$ cat config.mk
export PLATFORM = ihp-sg13g2
export DESIGN_NAME = cpa_pipe_2stage
export DESIGN_NICKNAME = d
export VERILOG_FILES = /design/src/rtl/cpa_pipe_2stage.sv
export SDC_FILE = /design/constraint.sdc
export NUM_CORES = 1
export LEC_CHECK = 0
export BUFFER_PORTS_ARGS = -buffer_cell sg13g2_buf_2
export CELL_PAD_IN_SITES_DETAIL_PLACEMENT = 1
export CELL_PAD_IN_SITES_GLOBAL_PLACEMENT = 1
export CORE_UTILIZATION = 45
export CTS_BUF_LIST = sg13g2_buf_4 sg13g2_buf_8
export DETAILED_ROUTE_END_ITERATION = 16
export GPL_TIMING_DRIVEN = 0
export HOLD_SLACK_MARGIN = 0.1
export PLACE_DENSITY_LB_ADDON = 0.1
export SLEW_MARGIN = 40
export SYNTH_ARGS = -nofsm -noshare
export SYNTH_HDL_FRONTEND = slang
export SYNTH_SLANG_ARGS = --single-unit
$ cat constraint.sdc
create_clock -name clk -period 2.75 [get_ports clk]
set_clock_uncertainty 0.2 [all_clocks]
set_input_delay 0.275 -clock clk [delete_from_list [all_inputs] [get_ports clk]]
set_output_delay 0.275 -clock clk [all_outputs]
set_load 0.02 [all_outputs]
$ cat src/rtl/cpa_pipe_2stage.sv
// ---------------------------------------------------------------------------------------------
// cpa_pipe_2stage
//
// Final carry-propagate adder behind a partial-product reduction tree. The tree hands over a
// SUM row (bit i at weight i) and a CARRY row (bit i at weight i+1). This block shifts the
// CARRY row into place, adds the two rows in a two-stage split adder and delivers the product
// word through a valid/ready handshake.
//
//   Stage 1 adds the low SPLIT bits, registers the partial sum and its carry, and forwards
//           the untouched upper operand slices.
//   Stage 2 adds the upper slices plus the stage-1 carry and registers the full result.
//
// Ports
//   clk        in   rising-edge clock
//   rst_n      in   asynchronous active-low reset
//   in_valid   in   sum_row / carry_row valid
//   in_ready   out  block accepts input this cycle
//   sum_row    in   [WIDTH] SUM row, bit i at weight i
//   carry_row  in   [WIDTH] CARRY row, bit i at weight i+1 (unshifted)
//   out_valid  out  result valid
//   out_ready  in   downstream accepts result
//   result     out  [WIDTH] (sum_row + (carry_row << 1)) mod 2^WIDTH
//   cout       out  carry out of bit WIDTH-1 of that addition
//
// Parameters
//   WIDTH  row and result width in bits
//   SPLIT  number of low-order bits added in stage 1, legal range 1..WIDTH-1
// ---------------------------------------------------------------------------------------------
module cpa_pipe_2stage #(
    parameter int unsigned WIDTH = 32,
    parameter int unsigned SPLIT = 16
) (
    input  logic             clk,
    input  logic             rst_n,
    input  logic             in_valid,
    output logic             in_ready,
    input  logic [WIDTH-1:0] sum_row,
    input  logic [WIDTH-1:0] carry_row,
    output logic             out_valid,
    input  logic             out_ready,
    output logic [WIDTH-1:0] result,
    output logic             cout
);

    localparam int unsigned HI_W = WIDTH - SPLIT;

    // Reject an illegal split at elaboration rather than building a malformed adder.
    generate
        if (SPLIT < 1 || SPLIT > WIDTH - 1) begin : g_bad_split
            $error("cpa_pipe_2stage: SPLIT must lie in 1..WIDTH-1");
        end
    endgenerate

    // -----------------------------------------------------------------------------------------
    // Operand formation
    // -----------------------------------------------------------------------------------------
    logic [WIDTH-1:0] op_a;
    logic [WIDTH-1:0] op_b;

    // The top CARRY bit would land at weight WIDTH; the tree's own shift truncates it too.
    logic unused_carry_msb;
    assign unused_carry_msb = carry_row[WIDTH-1];

    assign op_a = sum_row;
    assign op_b = {carry_row[WIDTH-2:0], 1'b0};

    // -----------------------------------------------------------------------------------------
    // Handshake
    // -----------------------------------------------------------------------------------------
    logic v1_q, v1_d;
    logic v2_q, v2_d;
    logic s2_en;
    logic accept;

    // Stage 2 may load when it is empty or its contents leave this cycle.
    assign s2_en    = v1_q & (~v2_q | out_ready);
    // Depends on out_ready but never on in_valid.
    assign in_ready = ~v1_q | s2_en;
    assign accept   = in_valid & in_ready;

    always_comb begin
        v1_d = v1_q;
        if (accept) begin
            v1_d = 1'b1;
        end else if (s2_en) begin
            v1_d = 1'b0;
        end
    end

    always_comb begin
        v2_d = v2_q;
        if (s2_en) begin
            v2_d = 1'b1;
        end else if (out_ready) begin
            v2_d = 1'b0;
        end
    end

    always_ff @(posedge clk or negedge rst_n) begin
        if (!rst_n) begin
            v1_q <= 1'b0;
            v2_q <= 1'b0;
        end else begin
            v1_q <= v1_d;
            v2_q <= v2_d;
        end
    end

    // -----------------------------------------------------------------------------------------
    // Stage 1: low-slice add, upper slices forwarded
    // -----------------------------------------------------------------------------------------
    logic [SPLIT:0]     lo_sum;
    logic [SPLIT-1:0]   lo_q;
    logic               c_mid_q;
    logic [HI_W-1:0]    a_hi_q;
    logic [HI_W-1:0]    b_hi_q;

    assign lo_sum = {1'b0, op_a[SPLIT-1:0]} + {1'b0, op_b[SPLIT-1:0]};

    always_ff @(posedge clk or negedge rst_n) begin
        if (!rst_n) begin
            lo_q    <= '0;
            c_mid_q <= 1'b0;
            a_hi_q  <= '0;
            b_hi_q  <= '0;
        end else if (accept) begin
            lo_q    <= lo_sum[SPLIT-1:0];
            c_mid_q <= lo_sum[SPLIT];
            a_hi_q  <= op_a[WIDTH-1:SPLIT];
            b_hi_q  <= op_b[WIDTH-1:SPLIT];
        end
    end

    // -----------------------------------------------------------------------------------------
    // Stage 2: high-slice add with the carry from stage 1
    // -----------------------------------------------------------------------------------------
    logic [HI_W:0]      hi_sum;
    logic [WIDTH-1:0]   result_q;
    logic               cout_q;

    assign hi_sum = {1'b0, a_hi_q} + {1'b0, b_hi_q} + {{HI_W{1'b0}}, c_mid_q};

    // Loads only on s2_en, so a stalled result holds and reset zeros never go X.
    always_ff @(posedge clk or negedge rst_n) begin
        if (!rst_n) begin
            result_q <= '0;
            cout_q   <= 1'b0;
        end else if (s2_en) begin
            result_q <= {hi_sum[HI_W-1:0], lo_q};
            cout_q   <= hi_sum[HI_W];
        end
    end

    assign out_valid = v2_q;
    assign result    = result_q;
    assign cout      = cout_q;

endmodule

==> results.json, run 1 <==
{
  "die_w_um": 172,
  "fin_cells": 711,
  "clkTransAtPathRegs_ns": 0.04,
  "drive_above_1_share": 0.187,
  "syn_to_final_growth_pct": 36.1,
  "die_area_um2": 29500,
  "dieHeight_um": 172,
  "dp.cells": 587,
  "pin_count": 103,
  "dr.first_iter.drc_count": 143,
  "yosysSeqAreaShare": 0.489,
  "switchingPower_uw": 968,
  "final_area_um2": 11500,
  "sw_frac_of_total": 0.238,
  "period_share": 0.983,
  "synth_nets": 533,
  "yosys-top-cells-count": "84 x dfrbpq_1, 60 x nand2_1, 52 x o21ai_1",
  "drt_wl_total_um": 18100,
  "routed_via_density": 5.52,
  "ys_top_cells_by_area": "dfrbpq_1 49%, mux2_1 11%, xnor2_1 8.4%",
  "crit_required_ns": 2.77,
  "synth_area_leader_cell": "dfrbpq_1",
  "grt_max_degree": 17,
  "min_path_type": "register to register",
  "dp_hpwl_um": 13300,
  "row_count": 35,
  "nets": 769,
  "p_leak_nw": 437,
  "cts-root-buf": "buf_4",
  "synth_flop_cell": "dfrbpq_1",
  "synth_area_um2": 8420,
  "routabilityCongestion": 0.500,
  "avgRoutedWirePerCell_um": 25.5,
  "synth_mux_area_frac": 0.106,
  "taps": 0,
  "outcome": "finished, violations left",
  "antenna_found_initial": 0,
  "synth-seq-cells": 84,
  "overflow": 0,
  "synth-simple-area-share": 0.141,
  "final-hold-violation-count": 0,
  "p_per_area_nw_per_um2": 355,
  "grt_pass1_wl_um": 28500,
  "crit_path_max_fanout": 3,
  "slew-limit-headroom": 0.870,
  "ff2ff_setup_slack_ns": 0.53,
  "num_vias": 3928,
  "cts_tree": "done",
  "hold_slack_ns": 0.0943,
  "drtPass1Iterations": 4,
  "antenna_cells_inserted": 0,
  "share_comb_of_total_power": 0.279,
  "tightest_slew_ns": 0.325,
  "final-setup-viol-count": 0,
  "vdd_drop_max_mv": 3.24,
  "yosysTopAreaCellShare": 0.489,
  "fanout_violations": 1,
  "ys_warn_count": 1,
  "fillers": 1118,
  "cts_buffers": 17,
  "cap_violations": 0,
  "synth_comb_area_leader": "simple AND/OR/NAND/NOR gates",
  "clkPwrFrac": 0.191,
  "drcViolationCount": 0,
  "grt_use_total": 0.0845,
  "max_freq_mhz": 370,
  "tns_ns": 0,
  "synth.avg_cell_area_um2": 18.1,
  "clock-sinks": 84,
  "synth_xor_area_frac": 0.102,
  "synth_most_common_cell": "dfrbpq_1",
  "numPortBuffers": 96,
  "ys_types": 32,
  "synth_compound_area_frac": 0.111,
  "p_int_mw": 3.10,
  "cp-start-kind": "primary input",
  "first_global_vias": 4299,
  "criticalPathCategory": "primary input to register",
  "seqPwrFrac": 0.530,
  "dpl_cell_area_um2": 9480,
  "start_util": 0.467,
  "synthCells": 465,
  "clk_latency_ns": 0.33,
  "fin_crit_ns": 2.70,
  "ant_nets": 0,
  "worstPathArrival_ns": 2.72,
  "cts.path.max_buffers": 2,
  "core_area_um2": 18000,
  "h-tree-depth": 4,
  "final_max_slew_viol_count": 0,
  "violations": "max-fanout violations",
  "end_kind": "register"
}
[cell usage in the layout, fill, tap and decap left out, drive strengths merged]
cell type    netlist  layout
and2               9       9
dlygate4sd3        0      92
a22oi              6       6
nand3b             1       1
nor4               1       1
or3                4       4
a21oi             18      18
a21o               9       9
or4                4       4
xnor2             49      49
o21ai             52      52
nor2b              1       1
a221oi             8       8
nand2             61      61
nand3              9       9
xor2              10      10
and4               1       1
nand2b             4       4
or2                8       8
nor3               4       4
inv                7      19
mux2              49      49
and3               4       4
dfrbpq            84      84
buf               34     176
nor2              26      26
nand4              2       2
[what timing repair did]
| item | in CTS | in global routing |
|---|---|---|
| endpoints found under the setup margin | 0 | 2 |
| setup buffers | 0 | 3 |
| hold buffers | 92 | 0 |
| hold endpoints to repair | 61 | 0 |
| gates resized for setup | 0 | 0 |
[routing by layer]
layer,wire [um],global-route usage
Metal2,10700,0.226
Metal3,7270,0.123
Metal4,109,0
Metal5,0,0
[worst paths after layout]
kind                            cells past startpoint         start          to
max in group asynchronous                           6         rst_n     lo_q[5]
worst min-delay path                                2       lo_q[2]     lo_q[2]
worst min register to register                      2       lo_q[2]     lo_q[2]
min in group asynchronous                           3         rst_n   result[8]
worst max-delay path                               14  carry_row[0]     c_mid_q
worst max register to register                     13     b_hi_q[0]  result[31]
[worst max-delay path, stage by stage]
cell and delay (ns):
dlygate4sd3_1 0.35, buf_2 0.09, a22oi_1 0.07, or4_1 0.24, a221oi_1 0.23, a221oi_1 0.16, a221oi_1 0.21, nor3_2 0.09
o21ai_1 0.18, buf_1 0.12, nor3_1 0.03, or3_1 0.19, o21ai_1 0.10, dlygate4sd3_1 0.38
[registers in the layout (all words and copies together) (netlist names)]
| register | count |
|---|---|
| a_hi_q | 16 |
| b_hi_q | 16 |
| c_mid_q | 1 |
| cout | 1 |
| lo_q | 16 |
| out_valid | 1 |
| result | 32 |
| v1_q | 1 |
[cell type report]
| cell class | count | area, um^2 | area share |
|---|---|---|---|
| Clock buffer | 17 | 392 | 0.0342 |
| Inverter | 7 | 38.1 | 0.00332 |
| Timing Repair Buffer | 217 | 2580 | 0.225 |
| Sequential cell | 84 | 4120 | 0.359 |
| Buffer | 34 | 405 | 0.0353 |
| Multi-Input combinational cell | 340 | 3860 | 0.337 |
| Clock inverter | 12 | 65.3 | 0.00570 |
[kinds of logic after synthesis]
family / count (synthesis)
compound gates: 93
simple gates: 139
mux: 49
flops: 84
buf+inv: 41
xor+xnor: 59
[power groups by stage]
stage	clock, mW	sequential (mW)	combinational [mW]
2_1_floorplan	0	2.26	0.503
3_3_place_gp	0	2.18	0.892
3_5_place_dp	0	2.18	0.932
4_1_cts	0.798	2.16	1.13
5_1_grt	0.842	2.19	1.24
6_report	0.779	2.16	1.13
[per-stage QoR]
step                      setup WS, ns   util  power (mW)
after floorplan                  0.724      -        2.76
after global placement           0.373  0.515        3.07
after detailed placement         0.309  0.526        3.12
after CTS                       0.0464  0.634        4.10
after global routing           -0.0429  0.636        4.27
final                           0.0463  0.636        4.07
(Power assumes the default switching activity.)
==> run 2: changes to the inputs <==
- CTS_CLUSTER_SIZE: not set -> 7
- RECOVER_POWER: not set -> 25
==> run 2 against run 1 <==
The run still ends with max-fanout violations unresolved. Fmax grew 0.54%. Register-to-register slack is essentially flat. Die area is the same. Power shrank 1.0%. Sequential share of layout area grew 0.21 points. Combinational power is essentially flat. Flip-flop and latch count is the same. Core utilization shrank 0.36 points. Setup slack gained 0.015 ns. Routed wire length shrank 0.31%. Final area shrank 0.57%. Worst hold slack lost 0.0027 ns. Critical path type unchanged. Critical endpoint unchanged. Largest cell class unchanged. Largest power group unchanged.
==> results.json, run 2 (same netlist as run 1, synthesis figures left out) <==
{
  "vdd_drop_max_mv": 3.23,
  "dpl_worst_slack_ns": 0.309,
  "final-setup-viol-count": 0,
  "final_area_um2": 11400,
  "wl_metal4_um": 163,
  "routabilityCongestion": 0.500,
  "cpPeakStageDelay_ns": 0.38,
  "hold_slack_ns": 0.0916,
  "dpl_cell_area_um2": 9480,
  "tightest_slew_ns": 0.318,
  "cts_buffers": 17,
  "path_common_cell": "a221oi_1",
  "fanout_violations": 1,
  "period_share": 0.978,
  "dp_hpwl_um": 13300,
  "taps": 0,
  "nets": 769,
  "routed_via_density": 5.52,
  "slowest_stage": "dlygate4sd3_1",
  "overflow": 0,
  "max_freq_mhz": 372,
  "post_cts_resize_count": 0,
  "drt_wl_total_um": 18100,
  "crit_start": "carry_row[0]",
  "antenna_found_initial": 0,
  "regToRegStartpoint": "b_hi_q[0]",
  "drtPass1Iterations": 4,
  "p_per_area_nw_per_um2": 354,
  "drive_above_1_share": 0.136,
  "numPortBuffers": 96,
  "antenna_cells_inserted": 0,
  "fin_crit_ns": 2.69,
  "avgRoutedWirePerCell_um": 25.4,
  "cts_tree": "done",
  "worstPathArrival_ns": 2.70,
  "dr.first_iter.drc_count": 136,
  "layout_common_cells": "92 x dlygate4sd3_1, 85 x buf_1, 84 x dfrbpq_1",
  "outcome": "finished, violations left",
  "drcViolationCount": 0,
  "grt_use_total": 0.0845,
  "clk_latency_ns": 0.33,
  "cap_violations": 0,
  "pin_count": 103,
  "wl_metal3_um": 7220,
  "cts.path.max_buffers": 2,
  "end_kind": "register",
  "cp-start-kind": "primary input",
  "ant_nets": 0,
  "final_max_slew_viol_count": 0,
  "criticalPathCategory": "primary input to register",
  "layout_commonest_cell": "dlygate4sd3_1",
  "min_from": "result[16]",
  "clock-sinks": 84,
  "core_area_um2": 18000,
  "num_vias": 3926,
  "syn_to_final_growth_pct": 35.3,
  "utilization": 0.632,
  "crit_required_ns": 2.77,
  "first_global_vias": 4299,
  "slew-limit-headroom": 0.873,
  "h-tree-depth": 4,
  "wl_metal2_um": 10700,
  "largest_register_ffs": 32,
  "final-hold-violation-count": 0,
  "timing.final.ws_setup_ns": 0.0609,
  "cp_cell_sequence": "dlygate4sd3_1, buf_2, a22oi_1, or4_1, a221oi_1, a221oi_1, a221oi_1, nor3_2, o21ai_1, buf_1, nor3_1, or3_1, o21ai_1, dlygate4sd3_1",
  "p_leak_nw": 436,
  "grt_max_degree": 17,
  "violations": "max-fanout violations",
  "dieHeight_um": 172,
  "row_count": 35,
  "grt_pass1_wl_um": 28500,
  "die_area_um2": 29500,
  "min_path_type": "register to register",
  "cts-root-buf": "buf_4",
  "clkTransAtPathRegs_ns": 0.03,
  "crit_path_max_fanout": 3,
  "start_util": 0.467,
  "die_w_um": 172
}
==> run 2: cell count changes in the layout (fill, tap and decap cells not counted) <==
cell,delta
buf_2,-36
buf_1,+36
==> run 2: through the flow <==
| stage | power [mW] | cells | setup TNS (ns) |
|---|---|---|---|
| 3_3_place_gp | 3.07 | 561 | 0 |
| 2_1_floorplan | 2.76 | 465 | 0 |
| 5_1_grt | 4.23 | 711 | -0.0550 |
| 4_1_cts | 4.10 | 708 | 0 |
| 3_5_place_dp | 3.12 | 587 | 0 |
| 6_report | 4.03 | 711 | 0 |
==> run 2: path summary, 6_finish.rpt <==
kind | endpoint | slack, ns | depth (start not counted)
worst max-delay path | c_mid_q | 0.06 | 14
worst min-delay path | result[16] | 0.09 | 2
worst max register to register | result[31] | 0.53 | 13
worst min register to register | result[16] | 0.09 | 2
max in group asynchronous | lo_q[5] | 1.00 | 6
min in group asynchronous | result[8] | 0.50 | 3
==> run 2: timing repair <==
item	CTS	global route
hold buffers	92	0
setup buffers	0	3
endpoints found under the hold margin	61	0
setup endpoints to repair	0	2
==> run 2: cell type report <==
class / instances / area [um^2]
flip-flops and latches: 84 / 4120
inverters: 7 / 38.1
clock inverters: 12 / 65.3
fillers: 1138 / 6640
multi-input cells: 340 / 3860
clock buffers: 17 / 392
plain buffers: 34 / 405
repair buffers: 217 / 2520
==> run 2: worst max-delay path, delay by kind of cell <==
family | cells | cell delay, ns
buffers and inverters | 4 | 0.94
and+or+nand+nor | 4 | 0.55
AOI/OAI and AO/OA | 6 | 0.93
==> run 2: per-layer routing <==
metal,up-vias,GRT usage,share of wire
Metal1,2138,-,-
Metal2,1751,0.226,0.59
Metal3,37,0.123,0.40
Metal4,0,0,0.0090
Metal5,-,0,0
==> run 2: report_power, final <==
| part | switching (mW) | internal, mW |
|---|---|---|
| logic | 0.525 | 0.570 |
| clock network | 0.327 | 0.452 |
| registers | 0.111 | 2.05 |
| total | 0.963 | 3.07 |
==> run 3: changes to the inputs <==
- clock period: 2.75 -> 3 ns (I/O delays scaled with it)
==> run 3 against run 2 <==
The run still ends with max-fanout violations unresolved. Power is 7.5% lower. Clock-buffer cell count did not move. Register-to-register slack gained 0.26 ns. Via count decreased by 0.99%. Non-clock buffer count fell by 5. Final area about the same. Core utilization about the same. Setup slack improved by 0.11 ns.
==> results.json, run 3 (same netlist as run 1, synthesis figures left out) <==
{
  "outcome": "finished, violations left",
  "violations": "max-fanout violations",
  "layout_commonest_cell": "buf_2",
  "core_area_um2": 18000,
  "grt_max_degree": 17,
  "p_per_area_nw_per_um2": 327,
  "numPortBuffers": 96,
  "crit_required_ns": 3.01,
  "regToRegStartpoint": "b_hi_q[0]",
  "fin_crit_ns": 2.83,
  "dieHeight_um": 172,
  "switchingPower_uw": 885,
  "dpl_worst_slack_ns": 0.534,
  "overflow": 0,
  "period_share": 0.944,
  "ant_nets": 0,
  "dr.first_iter.drc_count": 129,
  "sw_frac_of_total": 0.237,
  "h-tree-depth": 4,
  "dp_hpwl_um": 13300,
  "fanout_violations": 1,
  "tns_ns": 0,
  "clk_latency_ns": 0.33,
  "tightest_slew_ns": 0.321,
  "final-setup-viol-count": 0,
  "criticalPathCategory": "primary input to register",
  "hold_slack_ns": 0.0913,
  "fillers": 1118,
  "grt_pass1_wl_um": 28400,
  "cts_buffers": 17,
  "antenna_cells_inserted": 0,
  "seqPwrFrac": 0.531,
  "drtPass1Iterations": 4,
  "start_util": 0.467,
  "utilization": 0.632,
  "final_max_slew_viol_count": 0,
  "nets": 764,
  "clkTransAtPathRegs_ns": 0.04,
  "vdd_drop_max_mv": 2.96,
  "slew-limit-headroom": 0.872,
  "end_kind": "register",
  "rsz0062_at_grt": "no",
  "drt_wl_total_um": 17900,
  "die_w_um": 172,
  "avgRoutedWirePerCell_um": 25.3,
  "first_global_vias": 4284,
  "routabilityCongestion": 0.500,
  "drcViolationCount": 0,
  "row_count": 35,
  "min_from": "lo_q[3]",
  "die_area_um2": 29500,
  "final-hold-violation-count": 0,
  "share_comb_of_total_power": 0.278,
  "clkPwrFrac": 0.191,
  "syn_to_final_growth_pct": 35.4,
  "num_vias": 3887,
  "layout_common_cells": "97 x buf_2, 90 x dlygate4sd3_1, 84 x dfrbpq_1",
  "crit_start": "carry_row[0]",
  "crit_path_max_fanout": 4,
  "cts_tree": "done",
  "worstPathArrival_ns": 2.85,
  "min_path_type": "register to register",
  "cts-root-buf": "buf_4",
  "clock-sinks": 84,
  "pin_count": 103,
  "cap_violations": 0,
  "cts.path.max_buffers": 2,
  "taps": 0,
  "drive_above_1_share": 0.186,
  "p_int_mw": 2.84,
  "timing.final.ws_setup_ns": 0.167,
  "cp-start-kind": "primary input",
  "grt_use_total": 0.0843,
  "cts_setup_buffers": 0,
  "max_freq_mhz": 353,
  "p_leak_nw": 441,
  "largest_register_ffs": 32,
  "routed_via_density": 5.51,
  "antenna_found_initial": 0
}
[run 3: per-stage QoR]
| step | std cells | cell area [um^2] | total power, mW |
|---|---|---|---|
| floorplan | 465 | 8420 | 2.53 |
| global placement | 561 | 9290 | 2.81 |
| detailed placement | 587 | 9480 | 2.86 |
| CTS | 706 | 11400 | 3.75 |
| global route | 706 | 11400 | 3.91 |
| finish | 706 | 11400 | 3.73 |
[run 3: metal layers]
| layer | GRT usage | vias to the layer above | routed length [um] |
|---|---|---|---|
| Metal1 | - | 2129 | - |
| Metal2 | 0.226 | 1735 | 10600 |
| Metal3 | 0.123 | 23 | 7220 |
| Metal4 | 0 | 0 | 108 |
| Metal5 | 0 | - | 0 |
[run 3: layout make-up]
type                    instances  area (um^2)  area share
plain buffers                  34          405      0.0355
clock buffers                  17          392      0.0344
clock inverters                12         65.3     0.00573
inverters                       7         38.1     0.00334
multi-input cells             340         3860       0.339
flip-flops and latches         84         4120       0.361
repair buffers                212         2530       0.221
[run 3: power by group through the flow]
| stage | Clock (mW) | Sequential, mW | Combinational (mW) |
|---|---|---|---|
| floorplan | 0 | 2.07 | 0.461 |
| finish | 0.714 | 1.98 | 1.04 |
| global placement | 0 | 2.00 | 0.817 |
| global route | 0.772 | 2.01 | 1.13 |
| CTS | 0.731 | 1.98 | 1.04 |
| detailed placement | 0 | 2.00 | 0.854 |
[run 3: worst paths after layout]
kind / endpoint / slack (ns) / cells past startpoint
min in group asynchronous: result[8] / 0.16 / 2
worst min-delay path: lo_q[3] / 0.09 / 2
worst max register to register: result[31] / 0.79 / 13
worst max-delay path: lo_q[15] / 0.17 / 14
worst min register to register: lo_q[3] / 0.09 / 2
max in group asynchronous: lo_q[5] / 1.59 / 5
[run 3: worst max-delay path: stages]
cell,delay [ns]
dlygate4sd3_1,0.35
buf_2,0.09
a22oi_1,0.07
or4_1,0.25
a221oi_1,0.22
a221oi_1,0.15
a221oi_1,0.21
nor3_2,0.09
o21ai_1,0.22
a21oi_1,0.11
or3_1,0.19
xnor2_1,0.12
o21ai_1,0.09
dlygate4sd3_1,0.38
[run 3: repair_timing]
action                                  in CTS  in global routing
endpoints found under the setup margin       0                  0
hold buffers                                90                  0
resized for setup                            0                  0
hold endpoints to repair                    59                  0
